===== config.mk =====
export PLATFORM = asap7
export DESIGN_NAME = run_detector_flat
export DESIGN_NICKNAME = d
export VERILOG_FILES = /design/src/rtl/run_det_pkg.sv /design/src/rtl/run_detector_if.sv /design/src/rtl/run_det_sat_ctr.sv /design/src/rtl/run_detector.sv /design/src/flat_wrapper.sv
export SDC_FILE = /design/constraint.sdc
export NUM_CORES = 1
export LEC_CHECK = 0
export BUFFER_PORTS_ARGS = -buffer_cell BUFx4_ASAP7_75t_R
export CAP_MARGIN = 20
export CORE_AREA = 1 1 5.1 5.3
export CORNER = TC
export DETAILED_ROUTE_END_ITERATION = 12
export DIE_AREA = 0 0 6.1 6.3
export PLACE_DENSITY = 0.42
export SLEW_MARGIN = 20
export SYNTH_ARGS = -nofsm -noshare
export SYNTH_HDL_FRONTEND = slang
export SYNTH_HIERARCHICAL = 1
export SYNTH_MINIMUM_KEEP_SIZE = 0
export SYNTH_SLANG_ARGS = --single-unit

===== constraint.sdc =====
# times in ps, capacitances in fF
create_clock -name clk -period 223 [get_ports clk]
set_input_delay 33.45 -clock clk [delete_from_list [all_inputs] [get_ports clk]]
set_output_delay 33.45 -clock clk [all_outputs]
set_load 2 [all_outputs]

===== src/rtl/run_det_pkg.sv =====
// Shared types and sizing helpers for the run-of-identical-bits detector.
package run_det_pkg;

    typedef enum logic {
        RD_IDLE,
        RD_TRACK
    } rd_state_t;

    // run_cnt must be able to hold RUN_LEN itself (overlap mode saturates there)
    function automatic int rc_width(input int run_len);
        return $clog2(run_len + 1);
    endfunction

endpackage


===== src/rtl/run_detector_if.sv =====
// Bit-stream and result signals of run_detector; hit_count exists only
// when RUN_DET_HITCNT_EN is defined.
interface run_detector_if
    import run_det_pkg::*;
#(
    parameter int RUN_LEN = 2,
    parameter int CNT_W   = 8
);
    localparam int RC_W = rc_width(RUN_LEN);

    logic            in_valid;
    logic            in_bit;
    logic            overlap_en;
    logic            clear;
    logic            detect;
    logic            detect_val;
    logic [RC_W-1:0] run_cnt;
`ifdef RUN_DET_HITCNT_EN
    logic [CNT_W-1:0] hit_count;

    modport master (
        output in_valid, in_bit, overlap_en, clear,
        input  detect, detect_val, run_cnt, hit_count
    );
    modport slave (
        input  in_valid, in_bit, overlap_en, clear,
        output detect, detect_val, run_cnt, hit_count
    );
`else
    modport master (
        output in_valid, in_bit, overlap_en, clear,
        input  detect, detect_val, run_cnt
    );
    modport slave (
        input  in_valid, in_bit, overlap_en, clear,
        output detect, detect_val, run_cnt
    );
`endif
endinterface


===== src/rtl/run_det_sat_ctr.sv =====
// Generic saturating up-counter with synchronous active-high reset.
module run_det_sat_ctr #(
    parameter int CNT_W = 8
) (
    input  logic             clk,
    input  logic             reset,
    input  logic             i_inc,
    output logic [CNT_W-1:0] o_count
);
    logic [CNT_W-1:0] r_count;

    always_ff @(posedge clk) begin
        if (reset)
            r_count <= '0;
        else if (i_inc && (r_count != {CNT_W{1'b1}}))
            r_count <= r_count + 1'b1;
    end

    assign o_count = r_count;
endmodule


===== src/rtl/run_detector.sv =====
// Detects RUN_LEN consecutive identical valid bits, overlapping or not.
// Optional saturating hit counter is compiled in with RUN_DET_HITCNT_EN.
module run_detector
    import run_det_pkg::*;
#(
    parameter int RUN_LEN = 2,
    parameter int CNT_W   = 8
) (
    input  logic          clk,
    input  logic          reset,
    run_detector_if.slave bus
);
    localparam int              RC_W = rc_width(RUN_LEN);
    localparam logic [RC_W-1:0] RL_C = RC_W'(RUN_LEN);
    localparam logic [RC_W:0]   RL_N = (RC_W+1)'(RUN_LEN);

    rd_state_t       r_state, w_state_nxt;
    logic            r_last_bit, w_last_nxt;
    logic [RC_W-1:0] r_run_cnt, w_cnt_nxt;
    logic            r_detect, w_det_nxt;
    logic            r_detect_val, w_dval_nxt;
    logic [RC_W:0]   w_n;

    assign w_n = {1'b0, r_run_cnt} + (RC_W+1)'(1);

    always_comb begin
        w_state_nxt = r_state;
        w_last_nxt  = r_last_bit;
        w_cnt_nxt   = r_run_cnt;
        w_det_nxt   = 1'b0;
        w_dval_nxt  = r_detect_val;
        if (bus.clear) begin
            // beat arriving with clear is dropped
            w_state_nxt = RD_IDLE;
            w_cnt_nxt   = '0;
        end else if (bus.in_valid) begin
            case (r_state)
                RD_IDLE: begin
                    w_state_nxt = RD_TRACK;
                    w_last_nxt  = bus.in_bit;
                    w_cnt_nxt   = RC_W'(1);
                end
                default: begin
                    if (bus.in_bit != r_last_bit) begin
                        w_last_nxt = bus.in_bit;
                        w_cnt_nxt  = RC_W'(1);
                    end else if (w_n < RL_N) begin
                        w_cnt_nxt = w_n[RC_W-1:0];
                    end else begin
                        w_det_nxt  = 1'b1;
                        w_dval_nxt = r_last_bit;
                        // non-overlap restarts from 0 so the next match counts as 1
                        w_cnt_nxt  = bus.overlap_en ? RL_C : '0;
                    end
                end
            endcase
        end
    end

    always_ff @(posedge clk) begin
        if (reset) begin
            r_state      <= RD_IDLE;
            r_last_bit   <= 1'b0;
            r_run_cnt    <= '0;
            r_detect     <= 1'b0;
            r_detect_val <= 1'b0;
        end else begin
            r_state      <= w_state_nxt;
            r_last_bit   <= w_last_nxt;
            r_run_cnt    <= w_cnt_nxt;
            r_detect     <= w_det_nxt;
            r_detect_val <= w_dval_nxt;
        end
    end

    assign bus.detect     = r_detect;
    assign bus.detect_val = r_detect_val;
    assign bus.run_cnt    = r_run_cnt;

`ifdef RUN_DET_HITCNT_EN
    run_det_sat_ctr #(.CNT_W(CNT_W)) u_hit_ctr (
        .clk     (clk),
        .reset   (reset),
        .i_inc   (w_det_nxt),
        .o_count (bus.hit_count)
    );
`endif
endmodule


===== src/flat_wrapper.sv =====
// flat-port wrapper written by rule: the top's interface ports become plain ports
module run_detector_flat import run_det_pkg::*;
#(
    parameter int RUN_LEN = 2,
    parameter int CNT_W   = 8
)
  (clk, reset, bus_in_valid, bus_in_bit, bus_overlap_en, bus_clear, bus_detect, bus_detect_val, bus_run_cnt);
  run_detector_if #(.RUN_LEN(RUN_LEN), .CNT_W(CNT_W)) bus_i ();
  input  logic clk;
  input  logic reset;
  input wire logic [$bits(bus_i.in_valid)-1:0] bus_in_valid;
  input wire logic [$bits(bus_i.in_bit)-1:0] bus_in_bit;
  input wire logic [$bits(bus_i.overlap_en)-1:0] bus_overlap_en;
  input wire logic [$bits(bus_i.clear)-1:0] bus_clear;
  output wire logic [$bits(bus_i.detect)-1:0] bus_detect;
  output wire logic [$bits(bus_i.detect_val)-1:0] bus_detect_val;
  output wire logic [$bits(bus_i.run_cnt)-1:0] bus_run_cnt;
  assign bus_i.in_valid = bus_in_valid;
  assign bus_i.in_bit = bus_in_bit;
  assign bus_i.overlap_en = bus_overlap_en;
  assign bus_i.clear = bus_clear;
  assign bus_detect = bus_i.detect;
  assign bus_detect_val = bus_i.detect_val;
  assign bus_run_cnt = bus_i.run_cnt;
  run_detector #(.RUN_LEN(RUN_LEN), .CNT_W(CNT_W)) u_core (.clk(clk), .reset(reset), .bus(bus_i));
endmodule

==> Yosys cells after proc, flatten, opt, wreduce, memory -nomap -nowiden <==
Index checks and enable logic that the tools add are counted.
{ "totals": {"regBits": 6, "inputBits": 6, "output_inout_bits": 4, "wordCells": 25} }
{ "op_classes": {"add_sub_neg": 1, "order_cmp": 1, "eq_ne": 2, "mux": 7, "bitwise_logic": 5, "n_reduce_logical": 4} }
{ "ops": {"columns": ["cell", "n"], "rows": [
  ["two-way mux 2 bit", 4],
  ["NOT 1 bit", 5],
  ["AND reduction 5 bit", 1],
  ["OR reduction 5 bit", 1],
  ["adder 2 x 1 -> 3 bit, second input constant", 1],
  ["less-than comparator 3 x 2 -> 1 bit, second input constant", 1],
  ["two-way mux 1 bit", 3],
  ["AND reduction 3 bit", 1],
  ["!= test 2 bit, second input constant", 1],
  ["OR reduction 2 bit", 1],
  ["!= test 1 bit", 1]
]} }

==> Logic depth before layout (Yosys ltp) <==
Gate-level depths: netlist of run 1.
{ "logic_depth": {"ltp_word": 5, "ltp_mapped": 3, "depth_no_buf": 3} }

==> Worst setup path after synthesis of run 1 <==
No wires, ideal clock.
{ "synth_path": {"path_kind": "reg2reg", "startpoint": "register u_core.r_last_bit", "endpoint": "register u_core.r_detect_val, in the netlist u_core/bus.detect_val", "setup_ps": 21.4, "t_arrival_ps": 153.3, "t_required_ps": 201.6, "setup_slack_ps": 48.2, "stages_incl_launch_ff": 4, "path_buffers": 0, "synth_period_minus_slack_ps": 174.8, "cell_sequence": "DFFHQNx1 XNOR2x1 OR4x1 AOI221x1"} }
{ "synth_via": {"elab_chain_len": 3} }
{ "synth_rtl": {"columns": ["item", "line_no", "source"], "rows": [
  ["from (decl)", "run_detector.sv:18", "logic r_last_bit, w_last_nxt;"],
  ["from (signal assigned)", "run_detector.sv:69", "r_last_bit <= w_last_nxt;"],
  ["!= test 1 bit", "run_detector.sv:44", "if (bus.in_bit != r_last_bit) begin"],
  ["NOT 1 bit (no line)", null, null],
  ["AND reduction 5 bit (no line)", null, null],
  ["to (signal assigned)", "run_detector.sv:72", "r_detect_val <= w_dval_nxt;"],
  ["to (decl)", "run_detector.sv:21", "logic r_detect_val, w_dval_nxt;"]
]} }
Parallel ways exist; a longest one is shown, timed or not.
A chain may end at the register's enable or synchronous reset.

==> Final worst setup path of run 1 <==
Ends and elaborated chain as after synthesis.

==> results of run 1 <==
==> cell type report <==
type	instances	area, µm²
clock buffers	3	0.219
fillers	84	10.3
inverters	9	0.394
multi-input cells	17	1.92
flip-flops and latches	6	1.75
well taps	30	0.875
repair buffers	9	0.919
==> worst min-delay path by stage <==
stage,start,endpoint,slack [ps],cells after the start
after global routing,reset,u_core/bus.run_cnt[1]$_SDFFE_PP0P_,18,2
final,reset,u_core/bus.run_cnt[1]$_SDFFE_PP0P_,19,2
after global placement,reset,u_core/bus.run_cnt[1]$_SDFFE_PP0P_,59,2
after detailed placement,reset,u_core/bus.run_cnt[1]$_SDFFE_PP0P_,59,2
after floorplan,reset,u_core/bus.run_cnt[1]$_SDFFE_PP0P_,29,1
after CTS,reset,u_core/bus.run_cnt[1]$_SDFFE_PP0P_,19,2
==> cell usage after synthesis, drive strengths merged <==
cell / n
AND3: 1
AND4: 1
AO21: 1
AOI21: 1
AOI211: 1
AOI221: 1
DFFHQN: 6
INV: 9
NOR2: 2
OA21: 1
OA211: 1
OAI21: 1
OR2: 1
OR3: 2
OR4: 2
XNOR2: 1
==> per-stage QoR <==
stage               utilization [%]  area (µm²)  std cells  power (mW)  worst slack (ps)
global placement               35.7        5.86         71      0.0438              43.8
global route                   37.1        6.08         74      0.0706              42.2
CTS                            37.1        6.08         74      0.0687              48.1
floorplan                         -        4.07         32      0.0389              48.2
finish                         37.1        6.08         74      0.0679              49.1
detailed placement             35.7        5.86         71      0.0438              43.7
==> metal layers <==
layer	global-route usage (%)	vias up	share of wire (%)
M1	-	129	-
M2	5.62	138	37
M3	3.99	21	40
M4	2.98	6	16
M5	2.29	0	5.5
M6	0	0	0
M7	0	-	0
==> power by group through the flow <==
stage / Sequential [mW] / Clock, mW / Combinational [mW]
global route: 0.0340 / 0.0272 / 0.00939
CTS: 0.0340 / 0.0258 / 0.00895
detailed placement: 0.0348 / 0 / 0.00892
finish: 0.0340 / 0.0250 / 0.00890
floorplan: 0.0348 / 0 / 0.00416
global placement: 0.0349 / 0 / 0.00898
==> worst max-delay path, cell delays in order, from the launching register on <==
cell	delay, ps
DFFHQNx1	64
XNOR2x1	33
OR4x1	47
AOI221x1	18
==> sequential cells by signal (all words and copies together) (netlist names) <==
signal                 cells
u_core/bus.detect          1
u_core/bus.detect_val      1
u_core/bus.run_cnt         2
u_core/r_last_bit          1
u_core/r_state             1
==> kinds of logic (layout without fill, tap and decap cells) <==
logic type | after synthesis | in the layout | synth area share, %
buffers and inverters | 9 | 21 | 9.68
DFF | 6 | 6 | 43.0
xor gates and xnor gates | 1 | 1 | 4.30
and+or+nand+nor | 9 | 9 | 20.4
AOI/OAI and AO/OA | 7 | 7 | 22.6
==> flow_summary.yaml, run 1 <==
outcome:
  status: "finished, final reports clean"
routing:
  firstDrtPassIters: 2
  ant_nets: 0
  m2Wirelength_um: 27
  via_per_inst: 3.97
  wl_per_cell_um: 0.986
  routed_wl_um: 73
  m3WireLength_um: 29
  drt-initial-drc-count: 1
  wl_m4_um: 12
  vias: 294
  drc: 0
critical_path:
  startpoint: "u_core/r_last_bit$_SDFFE_PP0P_"
  required_ps: 247
  reg2reg_slack_ps: 49
  r2r_start: "u_core/r_last_bit$_SDFFE_PP0P_"
  cp-end-kind: "flip-flop"
  r2r_cells: 3
  critical_path_arrival_ps: 198
  startpoint_type: "flip-flop"
  cp-endpoint: "u_core/bus.detect_val$_SDFFE_PP0P_"
  critPathMaxFanout: 3
  crit_type: "reg -> reg"
  worst_r2r_endpoint: "u_core/bus.detect_val$_SDFFE_PP0P_"
power_and_ir_drop:
  p_sw_share_pct: 24.5
  p_per_area_nw_per_um2: 11200
  leakage_nw: 4.83
  pwr-share-clk_pct: 36.8
  p_sw_mw: 0.0166
  comb_power_share_pct: 13.1
  internal-power_mw: 0.0513
  p_seq_share_pct: 50.1
  vdd.ir_drop.worst_mv: 1.82
sta:
  relSlewSlack_pct: 86.7
  timing.setup.tns_ps: 0
  whs_ps: 18.8
  worstMarginPinSlew_ps: 42.6
  hold_violations: 0
  max_freq_mhz: 5750
  rsz0062_at_grt: "false"
  min_period_over_period_pct: 78.0
  maxSlewViolCount: 0
  fin_skew_ps: 1.36
  setup_viol: 0
  min_period_ps: 174
layout:
  final_cell_mix: "9 x BUFx4, 9 x INVx1, 6 x DFFHQNx1, 3 x BUFx2"
  nets: 52
  area_growth_pct: 49.5
  drive_above_1_share_pct: 34.1
  antenna_cells: 0
yosys:
  syn-num-nets: 38
  synth.avg_cell_area_um2: 0.127
  synth_cell_types: 16
  yosysTopAreaCellShare_pct: 43.0
  synth_top_area_cell: "DFFHQNx1"
  syn-cell-area_um2: 4.07
  synth-seq-cells: 6
  yosys-top-cells-area: "DFFHQNx1 43%, INVx1 9.7%, AOI221x1 5.0%, OR4x1 5.0%, AOI211x1 4.3%"
  synth_cells: 32
  ys_warn_count: 33
  ys_seq_area_share_pct: 43.0
clock_tree:
  cts_resized: 0
  cts.sinks: 6
  htree_levels: 1
  cts_tree: "done"
  cts_hold_buf: 0
  cts-root-buf: "BUFx2"
  cts_buffers: 3
  path_clk_slew_ps: 13
  clk_path_buf_depth: 2
  cts_setup_buffers: 0
  clkLatencyLatePin_ps: 36
floorplanning:
  die_w_um: 6.10
  dieArea_um2: 38.4
  row_count: 15
  io-pin-count: 10
  initial_utilization_pct: 24.8
  core_um2: 16.4
  die_h_um: 6.30
place:
  place.port_buffers: 9
  hpwl_um: 61.5
  gp_congestion: 0.461
global_routing:
  grt_usage_pct: 2.90
  grt_pass1_wl_um: 125
  grt_max_degree: 7
  first_global_vias: 318
  grt_overflow_total: 0
job:
  cap_violations: 0
min_path:
  hp-class: "in -> reg"
No activity file was read; power rests on OpenSTA's default activity.
==> run 2: changes to the inputs <==
==> constraint.sdc (replaced) <==
# times in ps, capacitances in fF
create_clock -name clk -period 160 [get_ports clk]
set_input_delay 24 -clock clk [delete_from_list [all_inputs] [get_ports clk]]
set_output_delay 24 -clock clk [all_outputs]
set_load 2 [all_outputs]
==> run 2 against run 1 <==
The flow now finishes with violations (setup timing). Power up 44%. Die area unchanged. Global-route usage up 0.21 points. Clock skew down 0.11 ps. Combinational power up 76%. Critical path type unchanged.
==> flow_summary.yaml, run 2 (synthesized netlist as in run 1, its figures left out) <==
outcome:
  status: "finished with violations"
  violations: "setup timing"
critical_path:
  r2r_cells: 3
  required_ps: 184
  cp-endpoint: "u_core/bus.detect_val$_SDFFE_PP0P_"
  crit_type: "reg -> reg"
  worst_r2r_endpoint: "u_core/bus.detect_val$_SDFFE_PP0P_"
  critPathMaxFanout: 3
  reg2reg_slack_ps: -3
  startpoint: "u_core/r_last_bit$_SDFFE_PP0P_"
  startpoint_type: "flip-flop"
  r2r_start: "u_core/r_last_bit$_SDFFE_PP0P_"
  critical_path_arrival_ps: 187
  cp-end-kind: "flip-flop"
power_and_ir_drop:
  total_power_mw: 0.0975
  pwr-share-clk_pct: 35.6
  internal-power_mw: 0.0737
  comb_power_share_pct: 16.1
  p_sw_share_pct: 24.4
  vdd.ir_drop.worst_mv: 2.48
  p_seq_share_pct: 48.2
  p_per_area_nw_per_um2: 14500
  leakage_nw: 6.24
  p_sw_mw: 0.0238
sta:
  min_period_ps: 163
  fin_skew_ps: 1.25
  maxSlewViolCount: 0
  rsz0062_at_grt: "true"
  max_freq_mhz: 6140
  setup_ws_ps: -2.85
  setup_viol: 3
  worstMarginPinSlew_ps: 37.2
  timing.setup.tns_ps: -6.23
  hold_violations: 0
  min_period_over_period_pct: 102
  relSlewSlack_pct: 88.4
routing:
  via_per_inst: 4.09
  ant_nets: 0
  drc: 0
  firstDrtPassIters: 2
  wl_per_cell_um: 1.01
  routed_wl_um: 81
  drt-initial-drc-count: 6
  vias: 327
layout:
  drive_above_1_share_pct: 46.0
  final_cell_mix: "7 x BUFx4, 7 x INVx1, 6 x DFFHQNx1, 6 x BUFx3, 3 x BUFx2"
  nets: 58
  area_growth_pct: 65.6
  antenna_cells: 0
  postLayoutCellArea_um2: 6.74
  largest_register_ffs: 2
global_routing:
  grt_usage_pct: 3.12
  grt_overflow_total: 0
  first_global_vias: 369
  grt_max_degree: 7
  grt_pass1_wl_um: 137
place:
  dpl_cell_area_um2: 6.21
  preCtsSetupSlack_ps: -7.50
  place.port_buffers: 9
  hpwl_um: 66.3
  gp_congestion: 0.461
floorplanning:
  core_um2: 16.4
  dieArea_um2: 38.4
  initial_utilization_pct: 24.8
  die_w_um: 6.10
  io-pin-count: 10
  die_h_um: 6.30
  row_count: 15
clock_tree:
  clk_path_buf_depth: 2
  cts.sinks: 6
  cts_tree: "done"
  cts_buffers: 3
  clkLatencyLatePin_ps: 36
  htree_levels: 1
  cts-root-buf: "BUFx2"
  path_clk_slew_ps: 13
  cts_hold_buf: 0
min_path:
  hp-class: "in -> reg"
job:
  cap_violations: 0
==> run 2: cell count changes in the layout (fill, tap and decap cells not counted) <==
cell and delta:
BUFx6f +2, BUFx4 -2, INVx2 +1, INVx1 -2, INVx3 +1, BUFx3 +6
==> run 2: per-stage QoR <==
step | hold WS, ps | std cells | utilization [%]
4_1_cts | 7.48 | 80 | 41.0
6_report | 10.2 | 80 | 41.1
2_1_floorplan | 19.5 | 32 | -
3_3_place_gp | 48.6 | 75 | 37.9
5_1_grt | 8.21 | 80 | 41.1
3_5_place_dp | 47.8 | 75 | 37.9
==> run 2: how the worst min path moves through the flow <==
| stage | depth (start not counted) | endpoint | from |
|---|---|---|---|
| floorplan | 1 | u_core/bus.detect$_SDFF_PP0_ | reset |
| global placement | 2 | u_core/bus.detect$_SDFF_PP0_ | reset |
| detailed placement | 2 | u_core/bus.detect$_SDFF_PP0_ | reset |
| CTS | 2 | u_core/bus.detect$_SDFF_PP0_ | reset |
| global route | 2 | u_core/bus.detect$_SDFF_PP0_ | reset |
| finish | 2 | u_core/bus.run_cnt[1]$_SDFFE_PP0P_ | reset |
==> run 2: power by group through the flow <==
stage / clock network [mW] / registers [mW] / logic [mW]
floorplan: 0 / 0.0484 / 0.00578
global route: 0.0377 / 0.0470 / 0.0164
global placement: 0 / 0.0481 / 0.0146
CTS: 0.0354 / 0.0470 / 0.0156
detailed placement: 0 / 0.0482 / 0.0146
finish: 0.0348 / 0.0470 / 0.0157
==> run 2: timing repair <==
item	CTS	global route
pin swaps	0	1
gates resized for setup	6	1
endpoints found under the setup margin	3	6
setup buffers	2	0
==> run 2: worst max-delay path: stages, from the launching register on <==
cell      delay [ps]
DFFHQNx1          58
XNOR2x1           29
OR4x1             45
AOI221x1          19
==> run 2: final cells by class <==
| class | instances | area [µm²] |
|---|---|---|
| Multi-Input combinational cell | 17 | 1.92 |
| Sequential cell | 6 | 1.75 |
| Clock buffer | 3 | 0.219 |
| Timing Repair Buffer | 15 | 1.53 |
| Tap cell | 30 | 0.875 |
| Inverter | 9 | 0.437 |
| Fill cell | 93 | 9.67 |
==> run 2: routing by layer <==
layer	up-vias	GRT usage [%]	wire length, µm
M7	-	0	0
M1	142	-	-
M6	0	0	0
M5	0	2.50	4
M2	150	5.93	30
M3	27	4.80	33
M4	8	2.52	12
